<file path="src/rtl/adc_scan_avg_if.sv">
// Command/response link between the scan sequencer and the modular ADC core.
//
// Handshake semantics:
//   Command: the master raises CMD_VALID with CMD_CHANNEL and holds both stable
//   until it samples CMD_READY high. The transfer happens on the rising edge
//   where CMD_VALID && CMD_READY. The slave may hold CMD_READY low for any
//   number of cycles.
//   Response: RSP_VALID is a one-cycle pulse with no back-pressure. The master
//   only listens for it while a command is outstanding.
interface adc_scan_avg_if #(
  parameter int DATA_W = 12
);
  logic              CMD_VALID;
  logic [4:0]        CMD_CHANNEL;
  logic              CMD_READY;
  logic              RSP_VALID;
  logic [4:0]        RSP_CHANNEL;
  logic [DATA_W-1:0] RSP_DATA;

  modport master (
    output CMD_VALID, CMD_CHANNEL,
    input  CMD_READY, RSP_VALID, RSP_CHANNEL, RSP_DATA
  );

  modport slave (
    input  CMD_VALID, CMD_CHANNEL,
    output CMD_READY, RSP_VALID, RSP_CHANNEL, RSP_DATA
  );
endinterface

</file>
<file path="src/rtl/adc_scan_avg.sv">
// Multi-channel ADC scan sequencer with a per-channel power-of-two boxcar
// averager. It issues one command per channel over CH_FIRST..CH_FIRST+NUM_CH-1,
// checks the response tag and emits a raw or averaged sample tagged with its
// channel. It supports single and continuous scans, a response timeout, and a
// sticky error flag.
module adc_scan_avg #(
  parameter int NUM_CH   = 8,
  parameter int CH_FIRST = 1,
  parameter int DATA_W   = 12,
  parameter int AVG_LOG2 = 2,
  parameter int TIMEOUT  = 1023
) (
  input  logic              SYS_CLK,
  input  logic              RESET_n,
  input  logic              START,
  input  logic              CONT,
  input  logic              FITER_EN,
  adc_scan_avg_if.master    adc,
  output logic [DATA_W-1:0] DATA,
  output logic [4:0]        DATA_CH,
  output logic              DATA_VALID,
  output logic              BUSY,
  output logic              ERR,
  output logic [1:0]        dbg_state
);

  localparam int D  = 1 << AVG_LOG2;
  localparam int IW = (NUM_CH > 1) ? $clog2(NUM_CH) : 1;
  localparam int PW = (AVG_LOG2 > 0) ? AVG_LOG2 : 1;
  localparam int SW = DATA_W + AVG_LOG2;
  localparam int FW = AVG_LOG2 + 1;
  localparam int CW = $clog2(TIMEOUT + 1);

  typedef enum logic [1:0] {
    S_IDLE = 2'd0,
    S_CMD  = 2'd1,
    S_WAIT = 2'd2,
    S_CALC = 2'd3
  } state_t;

  state_t            state_q, state_d;
  logic [IW-1:0]     idx_q, idx_d;
  logic [CW-1:0]     cnt_q, cnt_d;
  logic              err_q, err_d;
  logic [DATA_W-1:0] rsp_data_q, rsp_data_d;
  logic [4:0]        rsp_ch_q, rsp_ch_d;
  logic [DATA_W-1:0] data_q, data_d;
  logic [4:0]        data_ch_q, data_ch_d;
  logic              data_valid_q, data_valid_d;

  // Per-channel history: circular sample buffer, running sum, write pointer
  // (which is also the oldest entry) and saturating fill count.
  logic [DATA_W-1:0] hist_q [NUM_CH][D];
  logic [DATA_W-1:0] hist_d [NUM_CH][D];
  logic [SW-1:0]     sum_q  [NUM_CH];
  logic [SW-1:0]     sum_d  [NUM_CH];
  logic [PW-1:0]     wptr_q [NUM_CH];
  logic [PW-1:0]     wptr_d [NUM_CH];
  logic [FW-1:0]     fill_q [NUM_CH];
  logic [FW-1:0]     fill_d [NUM_CH];

  logic [4:0]        exp_ch;
  logic [DATA_W-1:0] oldest;
  logic [SW-1:0]     sum_new;
  logic [FW-1:0]     fill_new;
  logic [DATA_W-1:0] avg_val;
  logic              advance;

  // Datapath for the channel being processed: new sum, fill count and average.
  always_comb begin
    exp_ch   = 5'(CH_FIRST) + 5'(idx_q);
    oldest   = hist_q[idx_q][wptr_q[idx_q]];
    sum_new  = sum_q[idx_q] + SW'(rsp_data_q) - SW'(oldest);
    fill_new = (fill_q[idx_q] == FW'(D)) ? fill_q[idx_q] : fill_q[idx_q] + 1'b1;
    avg_val  = DATA_W'(sum_new >> AVG_LOG2);
  end

  // Next-state logic for the scan FSM, history update and output strobe.
  always_comb begin
    state_d      = state_q;
    idx_d        = idx_q;
    cnt_d        = cnt_q;
    err_d        = err_q;
    rsp_data_d   = rsp_data_q;
    rsp_ch_d     = rsp_ch_q;
    data_d       = data_q;
    data_ch_d    = data_ch_q;
    data_valid_d = 1'b0;
    hist_d       = hist_q;
    sum_d        = sum_q;
    wptr_d       = wptr_q;
    fill_d       = fill_q;
    advance      = 1'b0;

    case (state_q)
      S_IDLE: begin
        // START clears the error; CONT alone also launches a scan.
        if (START) begin
          err_d   = 1'b0;
          idx_d   = '0;
          state_d = S_CMD;
        end else if (CONT) begin
          idx_d   = '0;
          state_d = S_CMD;
        end
      end
      S_CMD: begin
        if (adc.CMD_READY) begin
          cnt_d   = '0;
          state_d = S_WAIT;
        end
      end
      S_WAIT: begin
        if (adc.RSP_VALID) begin
          rsp_data_d = adc.RSP_DATA;
          rsp_ch_d   = adc.RSP_CHANNEL;
          state_d    = S_CALC;
        end else if (cnt_q == CW'(TIMEOUT - 1)) begin
          // Response lost: flag it and move on without an output.
          err_d   = 1'b1;
          advance = 1'b1;
        end else begin
          cnt_d = cnt_q + 1'b1;
        end
      end
      S_CALC: begin
        advance = 1'b1;
        if (rsp_ch_q != exp_ch) begin
          err_d = 1'b1;
        end else begin
          hist_d[idx_q][wptr_q[idx_q]] = rsp_data_q;
          sum_d[idx_q]  = sum_new;
          fill_d[idx_q] = fill_new;
          wptr_d[idx_q] = (AVG_LOG2 == 0) ? '0 : wptr_q[idx_q] + 1'b1;
          data_valid_d  = 1'b1;
          data_ch_d     = exp_ch;
          data_d        = (FITER_EN && (fill_new == FW'(D))) ? avg_val : rsp_data_q;
        end
      end
      default: state_d = S_IDLE;
    endcase

    // Step to the next channel, wrap in continuous mode, or finish the scan.
    if (advance) begin
      if (idx_q < IW'(NUM_CH - 1)) begin
        idx_d   = idx_q + 1'b1;
        state_d = S_CMD;
      end else if (CONT) begin
        idx_d   = '0;
        state_d = S_CMD;
      end else begin
        state_d = S_IDLE;
      end
    end
  end

  // State and datapath registers with asynchronous active-low reset.
  always_ff @(posedge SYS_CLK or negedge RESET_n) begin
    if (!RESET_n) begin
      state_q      <= S_IDLE;
      idx_q        <= '0;
      cnt_q        <= '0;
      err_q        <= 1'b0;
      rsp_data_q   <= '0;
      rsp_ch_q     <= '0;
      data_q       <= '0;
      data_ch_q    <= '0;
      data_valid_q <= 1'b0;
      for (int c = 0; c < NUM_CH; c++) begin
        sum_q[c]  <= '0;
        wptr_q[c] <= '0;
        fill_q[c] <= '0;
        for (int e = 0; e < D; e++) begin
          hist_q[c][e] <= '0;
        end
      end
    end else begin
      state_q      <= state_d;
      idx_q        <= idx_d;
      cnt_q        <= cnt_d;
      err_q        <= err_d;
      rsp_data_q   <= rsp_data_d;
      rsp_ch_q     <= rsp_ch_d;
      data_q       <= data_d;
      data_ch_q    <= data_ch_d;
      data_valid_q <= data_valid_d;
      hist_q       <= hist_d;
      sum_q        <= sum_d;
      wptr_q       <= wptr_d;
      fill_q       <= fill_d;
    end
  end

  assign adc.CMD_VALID   = (state_q == S_CMD);
  assign adc.CMD_CHANNEL = exp_ch;
  assign DATA            = data_q;
  assign DATA_CH         = data_ch_q;
  assign DATA_VALID      = data_valid_q;
  assign BUSY            = (state_q != S_IDLE);
  assign ERR             = err_q;
  assign dbg_state       = state_q;

endmodule

</file>
<file path="src/flat_wrapper.sv">
// flat-port wrapper written by rule: the top's interface ports become plain ports
module adc_scan_avg_flat 
#(
  parameter int NUM_CH   = 8,
  parameter int CH_FIRST = 1,
  parameter int DATA_W   = 12,
  parameter int AVG_LOG2 = 2,
  parameter int TIMEOUT  = 1023
)
  (SYS_CLK, RESET_n, START, CONT, FITER_EN, DATA, DATA_CH, DATA_VALID, BUSY, ERR, dbg_state, adc_CMD_VALID, adc_CMD_CHANNEL, adc_CMD_READY, adc_RSP_VALID, adc_RSP_CHANNEL, adc_RSP_DATA);
  adc_scan_avg_if #(.DATA_W(DATA_W)) adc_i ();
  input  logic SYS_CLK;
  input  logic RESET_n;
  input  logic START;
  input  logic CONT;
  input  logic FITER_EN;
  output logic [DATA_W-1:0] DATA;
  output logic [4:0] DATA_CH;
  output logic DATA_VALID;
  output logic BUSY;
  output logic ERR;
  output logic [1:0] dbg_state;
  output wire logic [$bits(adc_i.CMD_VALID)-1:0] adc_CMD_VALID;
  output wire logic [$bits(adc_i.CMD_CHANNEL)-1:0] adc_CMD_CHANNEL;
  input wire logic [$bits(adc_i.CMD_READY)-1:0] adc_CMD_READY;
  input wire logic [$bits(adc_i.RSP_VALID)-1:0] adc_RSP_VALID;
  input wire logic [$bits(adc_i.RSP_CHANNEL)-1:0] adc_RSP_CHANNEL;
  input wire logic [$bits(adc_i.RSP_DATA)-1:0] adc_RSP_DATA;
  assign adc_CMD_VALID = adc_i.CMD_VALID;
  assign adc_CMD_CHANNEL = adc_i.CMD_CHANNEL;
  assign adc_i.CMD_READY = adc_CMD_READY;
  assign adc_i.RSP_VALID = adc_RSP_VALID;
  assign adc_i.RSP_CHANNEL = adc_RSP_CHANNEL;
  assign adc_i.RSP_DATA = adc_RSP_DATA;
  adc_scan_avg #(.NUM_CH(NUM_CH), .CH_FIRST(CH_FIRST), .DATA_W(DATA_W), .AVG_LOG2(AVG_LOG2), .TIMEOUT(TIMEOUT)) u_core (.SYS_CLK(SYS_CLK), .RESET_n(RESET_n), .START(START), .CONT(CONT), .FITER_EN(FITER_EN), .adc(adc_i), .DATA(DATA), .DATA_CH(DATA_CH), .DATA_VALID(DATA_VALID), .BUSY(BUSY), .ERR(ERR), .dbg_state(dbg_state));
endmodule
</file>
<file path="config.mk">
export PLATFORM = asap7
export DESIGN_NAME = adc_scan_avg_flat
export DESIGN_NICKNAME = d
export VERILOG_FILES = /design/src/rtl/adc_scan_avg_if.sv /design/src/rtl/adc_scan_avg.sv /design/src/flat_wrapper.sv
export SDC_FILE = /design/constraint.sdc
export NUM_CORES = 1
export LEC_CHECK = 0
export BUFFER_PORTS_ARGS = -buffer_cell BUFx4_ASAP7_75t_R
export CAP_MARGIN = 10
export CORE_MARGIN = 0.75
export CORE_UTILIZATION = 63
export CORNER = BC
export CTS_CLUSTER_SIZE = 24
export DETAILED_ROUTE_END_ITERATION = 8
export GPL_ROUTABILITY_DRIVEN = 0
export PLACE_DENSITY = 0.82
export SLEW_MARGIN = 40
export SYNTH_ARGS = -nofsm -noshare
export SYNTH_HDL_FRONTEND = slang
export SYNTH_SLANG_ARGS = --single-unit
</file>
<file path="constraint.sdc">
# times in ps, capacitances in fF
create_clock -name SYS_CLK -period 650 [get_ports SYS_CLK]
set_clock_uncertainty 5 [all_clocks]
set_input_delay 65 -clock SYS_CLK [delete_from_list [all_inputs] [get_ports SYS_CLK]]
set_output_delay 65 -clock SYS_CLK [all_outputs]
set_load 5 [all_outputs]
</file>
==> metrics, run 1 <==
outcome complete, no violations; ANT cells 0; Overall Global Routing Usage 15.4%; fillers 3760; Worst Hold Class input port to flop; Leak 273 nW; post-detail-place hpwl 7070 um; RSZ-0062 raised after global routing no; clock latency at the later pin of the worst-skew pair 80 ps; worst slew pin tran 202 ps; Iteration-0 DRC Markers 1114; die outline height 29.1 um; Core Area 751 um^2; top sig layer M7; hold_sp adc_RSP_VALID; fmax 1.57 GHz; Area growth syn-to-layout 8.48%; # setup viols final 0; Ports 52; clk root buf BUFx8; GRT Residual Overflow 0; clock transition at the registers of the reported paths 15 ps; Initial DRT Pass Iterations 6; Vias 33800; Sum Neg Setup Slack 0 ps; Mapped Area 479 um^2; Post-CTS Resized 0; final antenna-violating net count 0; Die X 29.1 um; Critical Path RT 715 ps; Synth top area share 46.4%; post-synthesis sequential area ratio 46.4%; power density over the cells 14900 nW/um^2; Seq cells post-synth 586; CTS Buf Count 31; M3 WL 5730 um; CP Class flop to flop; Mean Syn Cell Area 0.142 um^2; PnR Total Power 0.00772 W; global-route wire length before repair 16800 um; WL/cell 2.69 um; predominant post-synthesis flop cell DFFASRHQNx1; fraction of layout cells with a size suffix above 1 26.2%; via/cell ratio 8.16; Final period util 98.0%; M4 wire len 1750 um; Port Buffers 49; Max FO, Critical Path 50; detailed-route DRC error count 0; H-tree levels 1; Critical Path Source u_core.idx_q[1]$_DFF_PN0_; Slew Limit Fails 0; clock sink count 586; Starting Density 63.8%; final WL 11100 um; max_slew headroom 37.0%; dominant cell type by area after synthesis DFFASRHQNx1; Final Hold Viols 0; Post-synth ARST share 100%; CTS tree done; Worst setup SP type flop; Post-Synthesis Cells 3380; largest net degree at the start of global routing 107; MaxCap Viol Count 0; Synth area leaders DFFASRHQNx1 46%, NAND2x1 8.3%, OA21x2 6.7%, OA211x2 5.7%, AOI21x1 5.6%; Distinct cells, synth 45; vias in the first global route 29000; Critical Path Sink Type flop; Worst IR Drop VDD 20.7 mV; Longest Clk Path Bufs 3; start of the worst register-to-register path u_core.idx_q[1]$_DFF_PN0_; row count 101; M2 wire length 3430 um; Synthesis Warnings 1; minimum clock period 637 ps; Nets 3901; DIE AREA 845 um^2; Critical Path AT 702 ps
==> path summary, 6_finish.rpt <==
check,to,slack (ps),cells past startpoint
worst max-delay path,u_core.DATA[11]$_DFFE_PN0P_,13,18
worst min-delay path,u_core.cnt_q[0]$_DFFE_PN0P_,8,3
worst max register to register,u_core.DATA[11]$_DFFE_PN0P_,13,18
worst min register to register,u_core.hist_q[255]$_DFFE_PN0P_,34,1
max in group asynchronous,u_core.fill_q[10]$_DFFE_PN0P_,444,6
min in group asynchronous,u_core.hist_q[207]$_DFFE_PN0P_,13,3
==> report_power, final <==
part / total [W] / switching (W) / leakage, nW / internal (W)
Sequential: 0.00137 / 0.000200 / 59.1 / 0.00117
Clock: 0.00101 / 0.000487 / 12.4 / 0.000526
Combinational: 0.00534 / 0.00316 / 201 / 0.00218
==> worst max-delay path, cell delays in order, from the launching register on <==
cell and delay, ps:
DFFASRHQNx1 67, BUFx3 30, BUFx3 35, OA211x2 48, OR3x1 21, OA211x2 27
OR3x1 26, OA21x2 18, FAx1 70, XOR2x2 38, AND2x2 20, AOI21x1 14
OA21x2 20, MAJx2 20, MAJx2 26, NAND3x1 14, OA21x2 17, AND4x1 50
AOI221x1 20
==> logic make-up (layout without fill, tap and decap cells) <==
| family | count (synthesis) | after routing | synth area share [%] |
|---|---|---|---|
| and+or+nand+nor | 1057 | 1057 | 19.7 |
| other | 2 | 588 | 0.0183 |
| xor gates and xnor gates | 33 | 33 | 1.11 |
| adders and majority gates | 22 | 22 | 0.785 |
| DFF | 586 | 586 | 46.4 |
| AOI/OAI and AO/OA | 1105 | 1105 | 24.7 |
| buffers and inverters | 575 | 497 | 7.30 |
==> synth_stat cells, types with 2 or more instances <==
cell / instances
AO221x1: 4
AOI221x1: 11
AO21x1: 261
NOR3x1: 4
NOR2x1: 82
OR4x1: 12
AO32x1: 7
XOR2x2: 19
OA211x2: 234
NAND2x2: 10
AND3x1: 215
BUFx2: 256
NAND3x1: 2
AOI21x1: 229
OAI21x1: 33
AND4x1: 9
AO211x2: 2
BUFx4f: 7
OR2x2: 50
AOI211x1: 2
AO22x1: 4
XNOR2x2: 13
AOI22x1: 2
DFFASRHQNx1: 586
MAJx2: 10
OA21x2: 314
NAND2x1: 457
BUFx6f: 6
AND2x2: 134
FAx1: 12
BUFx3: 27
AND2x4: 4
OR3x1: 73
INVx1: 278
==> layout by cell type, fill, tap and decap left out, types with 4 or more instances in the layout <==
cell | synthesis | layout
AND2x2 | 134 | 134
AND2x4 | 4 | 4
AND3x1 | 215 | 212
AND3x2 | 1 | 4
AND4x1 | 9 | 9
AO21x1 | 261 | 261
AO221x1 | 4 | 4
AO22x1 | 4 | 4
AO32x1 | 7 | 7
AOI21x1 | 229 | 229
AOI221x1 | 11 | 11
BUFx12 | 0 | 8
BUFx16f | 0 | 34
BUFx2 | 256 | 25
BUFx3 | 27 | 67
BUFx4 | 0 | 48
BUFx6f | 6 | 19
BUFx8 | 0 | 5
DFFASRHQNx1 | 586 | 586
FAx1 | 12 | 12
INVx1 | 278 | 276
INVx3 | 0 | 5
INVx5 | 0 | 5
MAJx2 | 10 | 10
NAND2x1 | 457 | 457
NAND2x2 | 10 | 10
NOR2x1 | 82 | 82
NOR3x1 | 4 | 4
OA211x2 | 234 | 234
OA21x2 | 314 | 314
OAI21x1 | 33 | 33
OR2x2 | 50 | 50
OR3x1 | 73 | 73
OR4x1 | 12 | 12
TIEHIx1 | 1 | 586
XNOR2x2 | 13 | 13
XOR2x2 | 19 | 19
==> routing by layer <==
metal / up-vias / GRT usage [%]
M7: - / 0
M2: 18800 / 38.1
M5: 9 / 2.10
M1: 11700 / -
M3: 3086 / 32.6
M4: 201 / 2.98
M6: 2 / 0
==> metrics by stage <==
step | hold WS (ps) | instances | setup slack (ps) | util, % | area (um^2)
after floorplan | 32.2 | 3966 | 15.7 | - | 505
after detailed placement | 34.0 | 4051 | 11.1 | 66.9 | 502
after CTS | 0.610 | 4127 | 9.88 | 68.8 | 517
after global placement | 33.7 | 4051 | 13.2 | 66.9 | 502
after global routing | 4.44 | 4141 | 4.03 | 69.2 | 520
final | 7.94 | 4141 | 13.3 | 69.2 | 520
==> sequential cells by signal, summed over array words and instances, names as in the netlist <==
name               cells
u_core.fill_q         24
u_core.ERR             1
u_core.wptr_q         16
u_core.idx_q           3
u_core.cnt_q          10
u_core.DATA_CH         4
u_core.DATA_VALID      1
u_core.DATA           12
u_core.rsp_ch_q        5
u_core.hist_q        384
u_core.sum_q         112
u_core.dbg_state       2
u_core.rsp_data_q     12
==> area by class of cell <==
cell class                      instances  area (um^2)  share of cell area (%)
Sequential cell                       586          222                    42.8
Multi-Input combinational cell       2217          222                    42.7
Tie cell                              588         25.7                    4.95
Timing Repair Buffer                  162         17.4                    3.35
Inverter                              279         12.3                    2.36
Clock buffer                           45         11.9                    2.28
Tap cell                              253         7.38                    1.42
Clock inverter                         11        0.962                   0.185
==> what timing repair did <==
item | CTS | global route
setup buffers | 0 | 5
setup endpoints to repair | 0 | 11
hold buffers | 20 | 0
hold endpoints to repair | 85 | 0
(Power assumes the default switching activity.)
==> inputs of run 2 (changes only) <==
--- a/config.mk
+++ b/config.mk
@@ -13,6 +13,7 @@
 export CTS_CLUSTER_SIZE = 24
 export DETAILED_ROUTE_END_ITERATION = 8
 export GPL_ROUTABILITY_DRIVEN = 0
+export MAX_ROUTING_LAYER = M5
 export PLACE_DENSITY = 0.82
 export SLEW_MARGIN = 40
 export SYNTH_ARGS = -nofsm -noshare
==> metrics, run 2 (synthesis gave the netlist of run 1 again) <==
CP Class flop to flop; Port Buffers 49; clock latency at the later pin of the worst-skew pair 82 ps; via/cell ratio 8.23; Worst Hold Class input port to async pin; MaxCap Viol Count 0; GRT Residual Overflow 0; leading registers by flop count u_core.hist_q (384), u_core.sum_q (112), u_core.fill_q (24); minimum clock period 662 ps; Initial DRT Pass Iterations 4; Iteration-0 DRC Markers 993; worst slew pin tran 248 ps; Worst setup SP type flop; Core Area 751 um^2; CTS Buf Count 30; largest net degree at the start of global routing 168; CTS tree done; fraction of layout cells with a size suffix above 1 25.9%; post-detail-place hpwl 7040 um; row count 101; final antenna-violating net count 0; design area 519 um^2; Finished Layout Cells 4126; Post-CTS Resized 0; outcome finished, violations left; reg2reg setup slack -12 ps; M3 WL 5720 um; Overall Global Routing Usage 20.2%; Slew Limit Fails 0; DP Cell Count 4043; RSZ-0062 raised after global routing no; power density over the cells 14800 nW/um^2; max_slew headroom 22.4%; Die X 29.1 um; M4 wire len 1750 um; Final period util 102%; Vias 34000; Leak 272 nW; Max FO, Critical Path 107; # setup viols final 10; Critical Path Sink Type flop; Nets 3890; final WL 11200 um; WL/cell 2.71 um; detailed-route DRC error count 0; Ports 52; worst setup slack after layout -11.8 ps; clk root buf BUFx8; largest reg by FF count u_core.hist_q; die outline height 29.1 um; failing checks negative setup slack; Critical Path AT 719 ps; Longest Clk Path Bufs 3; Final Hold Viols 0; Placed Area 502 um^2; Area growth syn-to-layout 8.30%; clock transition at the registers of the reported paths 14 ps; most frequent cells in the layout 586 x DFFASRHQNx1, 586 x TIEHIx1, 457 x NAND2x1; global-route wire length before repair 16800 um; H-tree levels 1; Sum Neg Setup Slack -81.6 ps; M2 wire length 3470 um; fmax 1.51 GHz; Critical Path RT 707 ps; ANT cells 0; DIE AREA 845 um^2; Starting Density 63.8%; vias in the first global route 29100; Largest register FFs 384; Worst IR Drop VDD 16.4 mV; clock sink count 586
[run 2: final timing paths]
| check | from | end | cells after the start |
|---|---|---|---|
| worst max-delay path | u_core.idx_q[1]$_DFF_PN0_ | u_core.DATA[11]$_DFFE_PN0P_ | 19 |
| worst min-delay path | RESET_n | u_core.hist_q[305]$_DFFE_PN0P_ | 3 |
| worst max register to register | u_core.idx_q[1]$_DFF_PN0_ | u_core.DATA[11]$_DFFE_PN0P_ | 19 |
| worst min register to register | u_core.hist_q[237]$_DFFE_PN0P_ | u_core.hist_q[237]$_DFFE_PN0P_ | 1 |
| max in group asynchronous | RESET_n | u_core.dbg_state[1]$_DFFE_PN0P_ | 6 |
| min in group SYS_CLK | adc_RSP_DATA[10] | u_core.rsp_data_q[10]$_DFFE_PN0P_ | 3 |
[run 2: critical path: stages (launching register included)]
cell and delay [ps]:
DFFASRHQNx1 52, BUFx24 29, BUFx16f 28, OA211x2 61, OA21x2 19, AO21x1 19
AO21x1 18, OA21x2 20, FAx1 68, BUFx3 25, OA211x2 28, AO21x1 22
AOI21x1 16, OA21x2 19, MAJx2 17, MAJx2 23, NAND2x1 8, OR3x1 21
AND4x1 37, AOI221x1 18
[run 2: final cells by class]
cell class,instances,area [um^2]
Clock buffer,48,12.5
Clock inverter,3,0.219
Fill cell,3915,232
Inverter,279,12.3
Multi-Input combinational cell,2217,222
Sequential cell,586,222
Tap cell,253,7.38
Tie cell,588,25.7
Timing Repair Buffer,152,16.7
[run 2: power breakdown]
group          switching [W]  internal, W  total [W]
registers           0.000198      0.00117    0.00137
clock network       0.000470     0.000543    0.00101
logic                0.00315      0.00217    0.00532
total                0.00382      0.00388    0.00770
[run 2: per-layer routing]
metal  share of wire (%)  up-vias  GRT usage [%]
M1                     -    11700              -
M2                    31    19000           37.8
M3                    51     3091           32.8
M4                    16      176           3.28
M5                   2.0        0           2.13
M6                     0        0              -
M7                     0        -              -
[run 2: metrics by stage]
stage                     setup slack, ps  hold WS, ps  utilization (%)  total power (W)
after floorplan                      15.7         32.2                -          0.00597
after global routing                 4.92         4.16             69.1          0.00788
after CTS                            21.3         1.68             68.8          0.00759
final                               -11.8         7.29             69.1          0.00770
after global placement               1.16         33.8             66.8          0.00651
after detailed placement            -4.45         34.1             66.8          0.00654
[run 2: timing repair]
item | CTS | global route
endpoints found under the hold margin | 56 | 35
cloned | 0 | 0
hold buffers | 19 | 1
setup buffers | 3 | 1
pin swaps | 1 | 0
setup endpoints to repair | 9 | 18
==> inputs of run 3 (changes only) <==
--- a/config.mk
+++ b/config.mk
@@ -7,6 +7,7 @@
 export LEC_CHECK = 0
 export BUFFER_PORTS_ARGS = -buffer_cell BUFx4_ASAP7_75t_R
 export CAP_MARGIN = 10
+export CORE_ASPECT_RATIO = 1.25
 export CORE_MARGIN = 0.75
 export CORE_UTILIZATION = 63
 export CORNER = BC
==> metrics, run 3 (synthesis gave the netlist of run 1 again) <==
Leak 271 nW; final antenna-violating net count 0; Min Hold Slack 5.10 ps; GRT Residual Overflow 0; r2r endpoint u_core.sum_q[69]$_DFFE_PN0P_; most frequent cells in the layout 586 x DFFASRHQNx1, 586 x TIEHIx1, 457 x NAND2x1; Iteration-0 DRC Markers 1093; final WL 11200 um; post-detail-place hpwl 7240 um; Port Buffers 49; clock latency at the later pin of the worst-skew pair 84 ps; Starting Density 63.7%; CP Cell Sequence BUFx6f -> AND2x2 -> AOI22x1 -> NAND2x2 -> BUFx6f -> BUFx3 -> OA211x2 -> OR3x1 -> OA21x2 -> FAx1 -> OA211x2 -> AO21x1 -> AOI21x1 -> OA21x2 -> MAJx2 -> MAJx2 -> NAND2x1 -> OR3x1 -> AND4x1 -> AOI21x1; Nets 3893; CP Depth 20; Critical Path Sink Type flop; RSZ-0062 raised after global routing no; slowest CP cell FAx1; vias in the first global route 29200; H-tree levels 1; footprint of the multi-input gates 222 um^2; dpl ws -7.24 ps; Core Area 751 um^2; Worst setup SP type flop; CP max stage delay 86 ps; Final Hold Viols 0; Largest register FFs 384; Die X 26.2 um; Critical Path AT 693 ps; Worst Setup EP u_core.sum_q[69]$_DFFE_PN0P_; Area growth syn-to-layout 7.98%; worst setup slack after layout 9.24 ps; Placed Area 501 um^2; row count 113; worst slew pin tran 212 ps; Critical Path Source u_core.idx_q[1]$_DFF_PN0_; Critical Path RT 702 ps; leading registers by flop count u_core.hist_q (384), u_core.sum_q (112), u_core.fill_q (24); fraction of layout cells with a size suffix above 1 25.9%; Final period util 98.6%; CTS tree done; Worst IR Drop VDD 18.0 mV; clock transition at the registers of the reported paths 19 ps; max_slew headroom 33.6%; Buf/Inv on CP 3; start of the worst register-to-register path u_core.idx_q[1]$_DFF_PN0_; largest reg by FF count u_core.hist_q; clk root buf BUFx8; internal power 0.00377 W; switching pwr 0.00383 W; Overall Global Routing Usage 20.6%; combinational power share 69.5%; die outline height 32.3 um; Crit path max-delay family compound AO/OA/AOI/OAI gates; DIE AREA 846 um^2; Initial DRT Pass Iterations 4; CP Class flop to flop; outcome complete, no violations; Worst Hold Class input port to flop; design area 517 um^2; clock power share 12.8%; fmax 1.56 GHz; via/cell ratio 8.18; switch share 50.4%; WL/cell 2.73 um; largest net degree at the start of global routing 139; Slew Limit Fails 0; # setup viols final 0; power density over the cells 14700 nW/um^2; global-route wire length before repair 16800 um; ANT cells 0; minimum clock period 641 ps; fillers 3916; Ports 52; CTS Buf Count 29; reg2reg setup slack 9 ps; clock sink count 586; register area 222 um^2; share of power burned in registers 17.7%; detailed-route DRC error count 0; Longest Clk Path Bufs 3; r2r worst-path depth 20; MaxCap Viol Count 0; Vias 33500; Max FO, Critical Path 27
[run 3: cell type report]
class	instances	area share, %
clock buffer	46	2.26
clock inverter	2	0.0423
inverter	279	2.37
multi-input combinational	2217	42.9
sequential	586	43.0
tap	226	1.27
tie	588	4.97
timing repair buffer	156	3.23
[run 3: stage by stage]
step	utilization [%]	instances	total power [W]	TNS, ps
floorplan	-	3966	0.00597	0
global placement	66.7	4018	0.00650	0
detailed placement	66.7	4020	0.00653	-27.0
CTS	68.5	4089	0.00751	0
global route	68.8	4100	0.00778	0
finish	68.8	4100	0.00760	0
[run 3: how the worst min path moves through the flow]
stage	startpoint	end	slack (ps)	cells past startpoint
6_report	adc_RSP_CHANNEL[0]	u_core.rsp_ch_q[0]$_DFFE_PN0P_	5	3
3_5_place_dp	u_core.hist_q[282]$_DFFE_PN0P_	u_core.hist_q[282]$_DFFE_PN0P_	34	1
4_1_cts	adc_RSP_VALID	u_core.cnt_q[0]$_DFFE_PN0P_	1	3
2_1_floorplan	u_core.wptr_q[0]$_DFFE_PN0P_	u_core.wptr_q[0]$_DFFE_PN0P_	32	1
5_1_grt	adc_RSP_VALID	u_core.cnt_q[0]$_DFFE_PN0P_	2	3
3_3_place_gp	u_core.hist_q[282]$_DFFE_PN0P_	u_core.hist_q[282]$_DFFE_PN0P_	34	1
[run 3: worst reg2reg max path, delay by kind of cell (launching register included)]
| kind | cells | stage delay [ps] |
|---|---|---|
| flip-flops | 1 | 61 |
| adder cells (fa/ha/maj) | 3 | 128 |
| AND/OR/NAND/NOR | 6 | 146 |
| AO/OA/AOI/OAI | 8 | 193 |
| buffers and inverters | 3 | 84 |
[run 3: per-layer routing]
metal	wire length (um)	up-vias	track usage, %
M6	0	0	-
M5	275	0	2.56
M4	1530	197	2.41
M1	-	11700	-
M7	0	-	-
M2	3350	18900	36.8
M3	6050	2750	35.2
[run 3: power groups by stage]
| stage | Clock, W | Sequential, W | Combinational [W] |
|---|---|---|---|
| final | 0.000972 | 0.00135 | 0.00528 |
| after global routing | 0.00100 | 0.00136 | 0.00542 |
| after CTS | 0.000970 | 0.00135 | 0.00519 |
| after global placement | 0 | 0.00137 | 0.00512 |
| after detailed placement | 0 | 0.00137 | 0.00516 |
| after floorplan | 0 | 0.00133 | 0.00463 |
[run 3: what timing repair did]
item | 4_1_cts | 5_1_grt
hold buffers | 19 | 1
pin swaps | 2 | 0
gates resized for setup | 0 | 1
setup buffers | 2 | 1
hold endpoints to repair | 52 | 19
endpoints found under the setup margin | 9 | 14
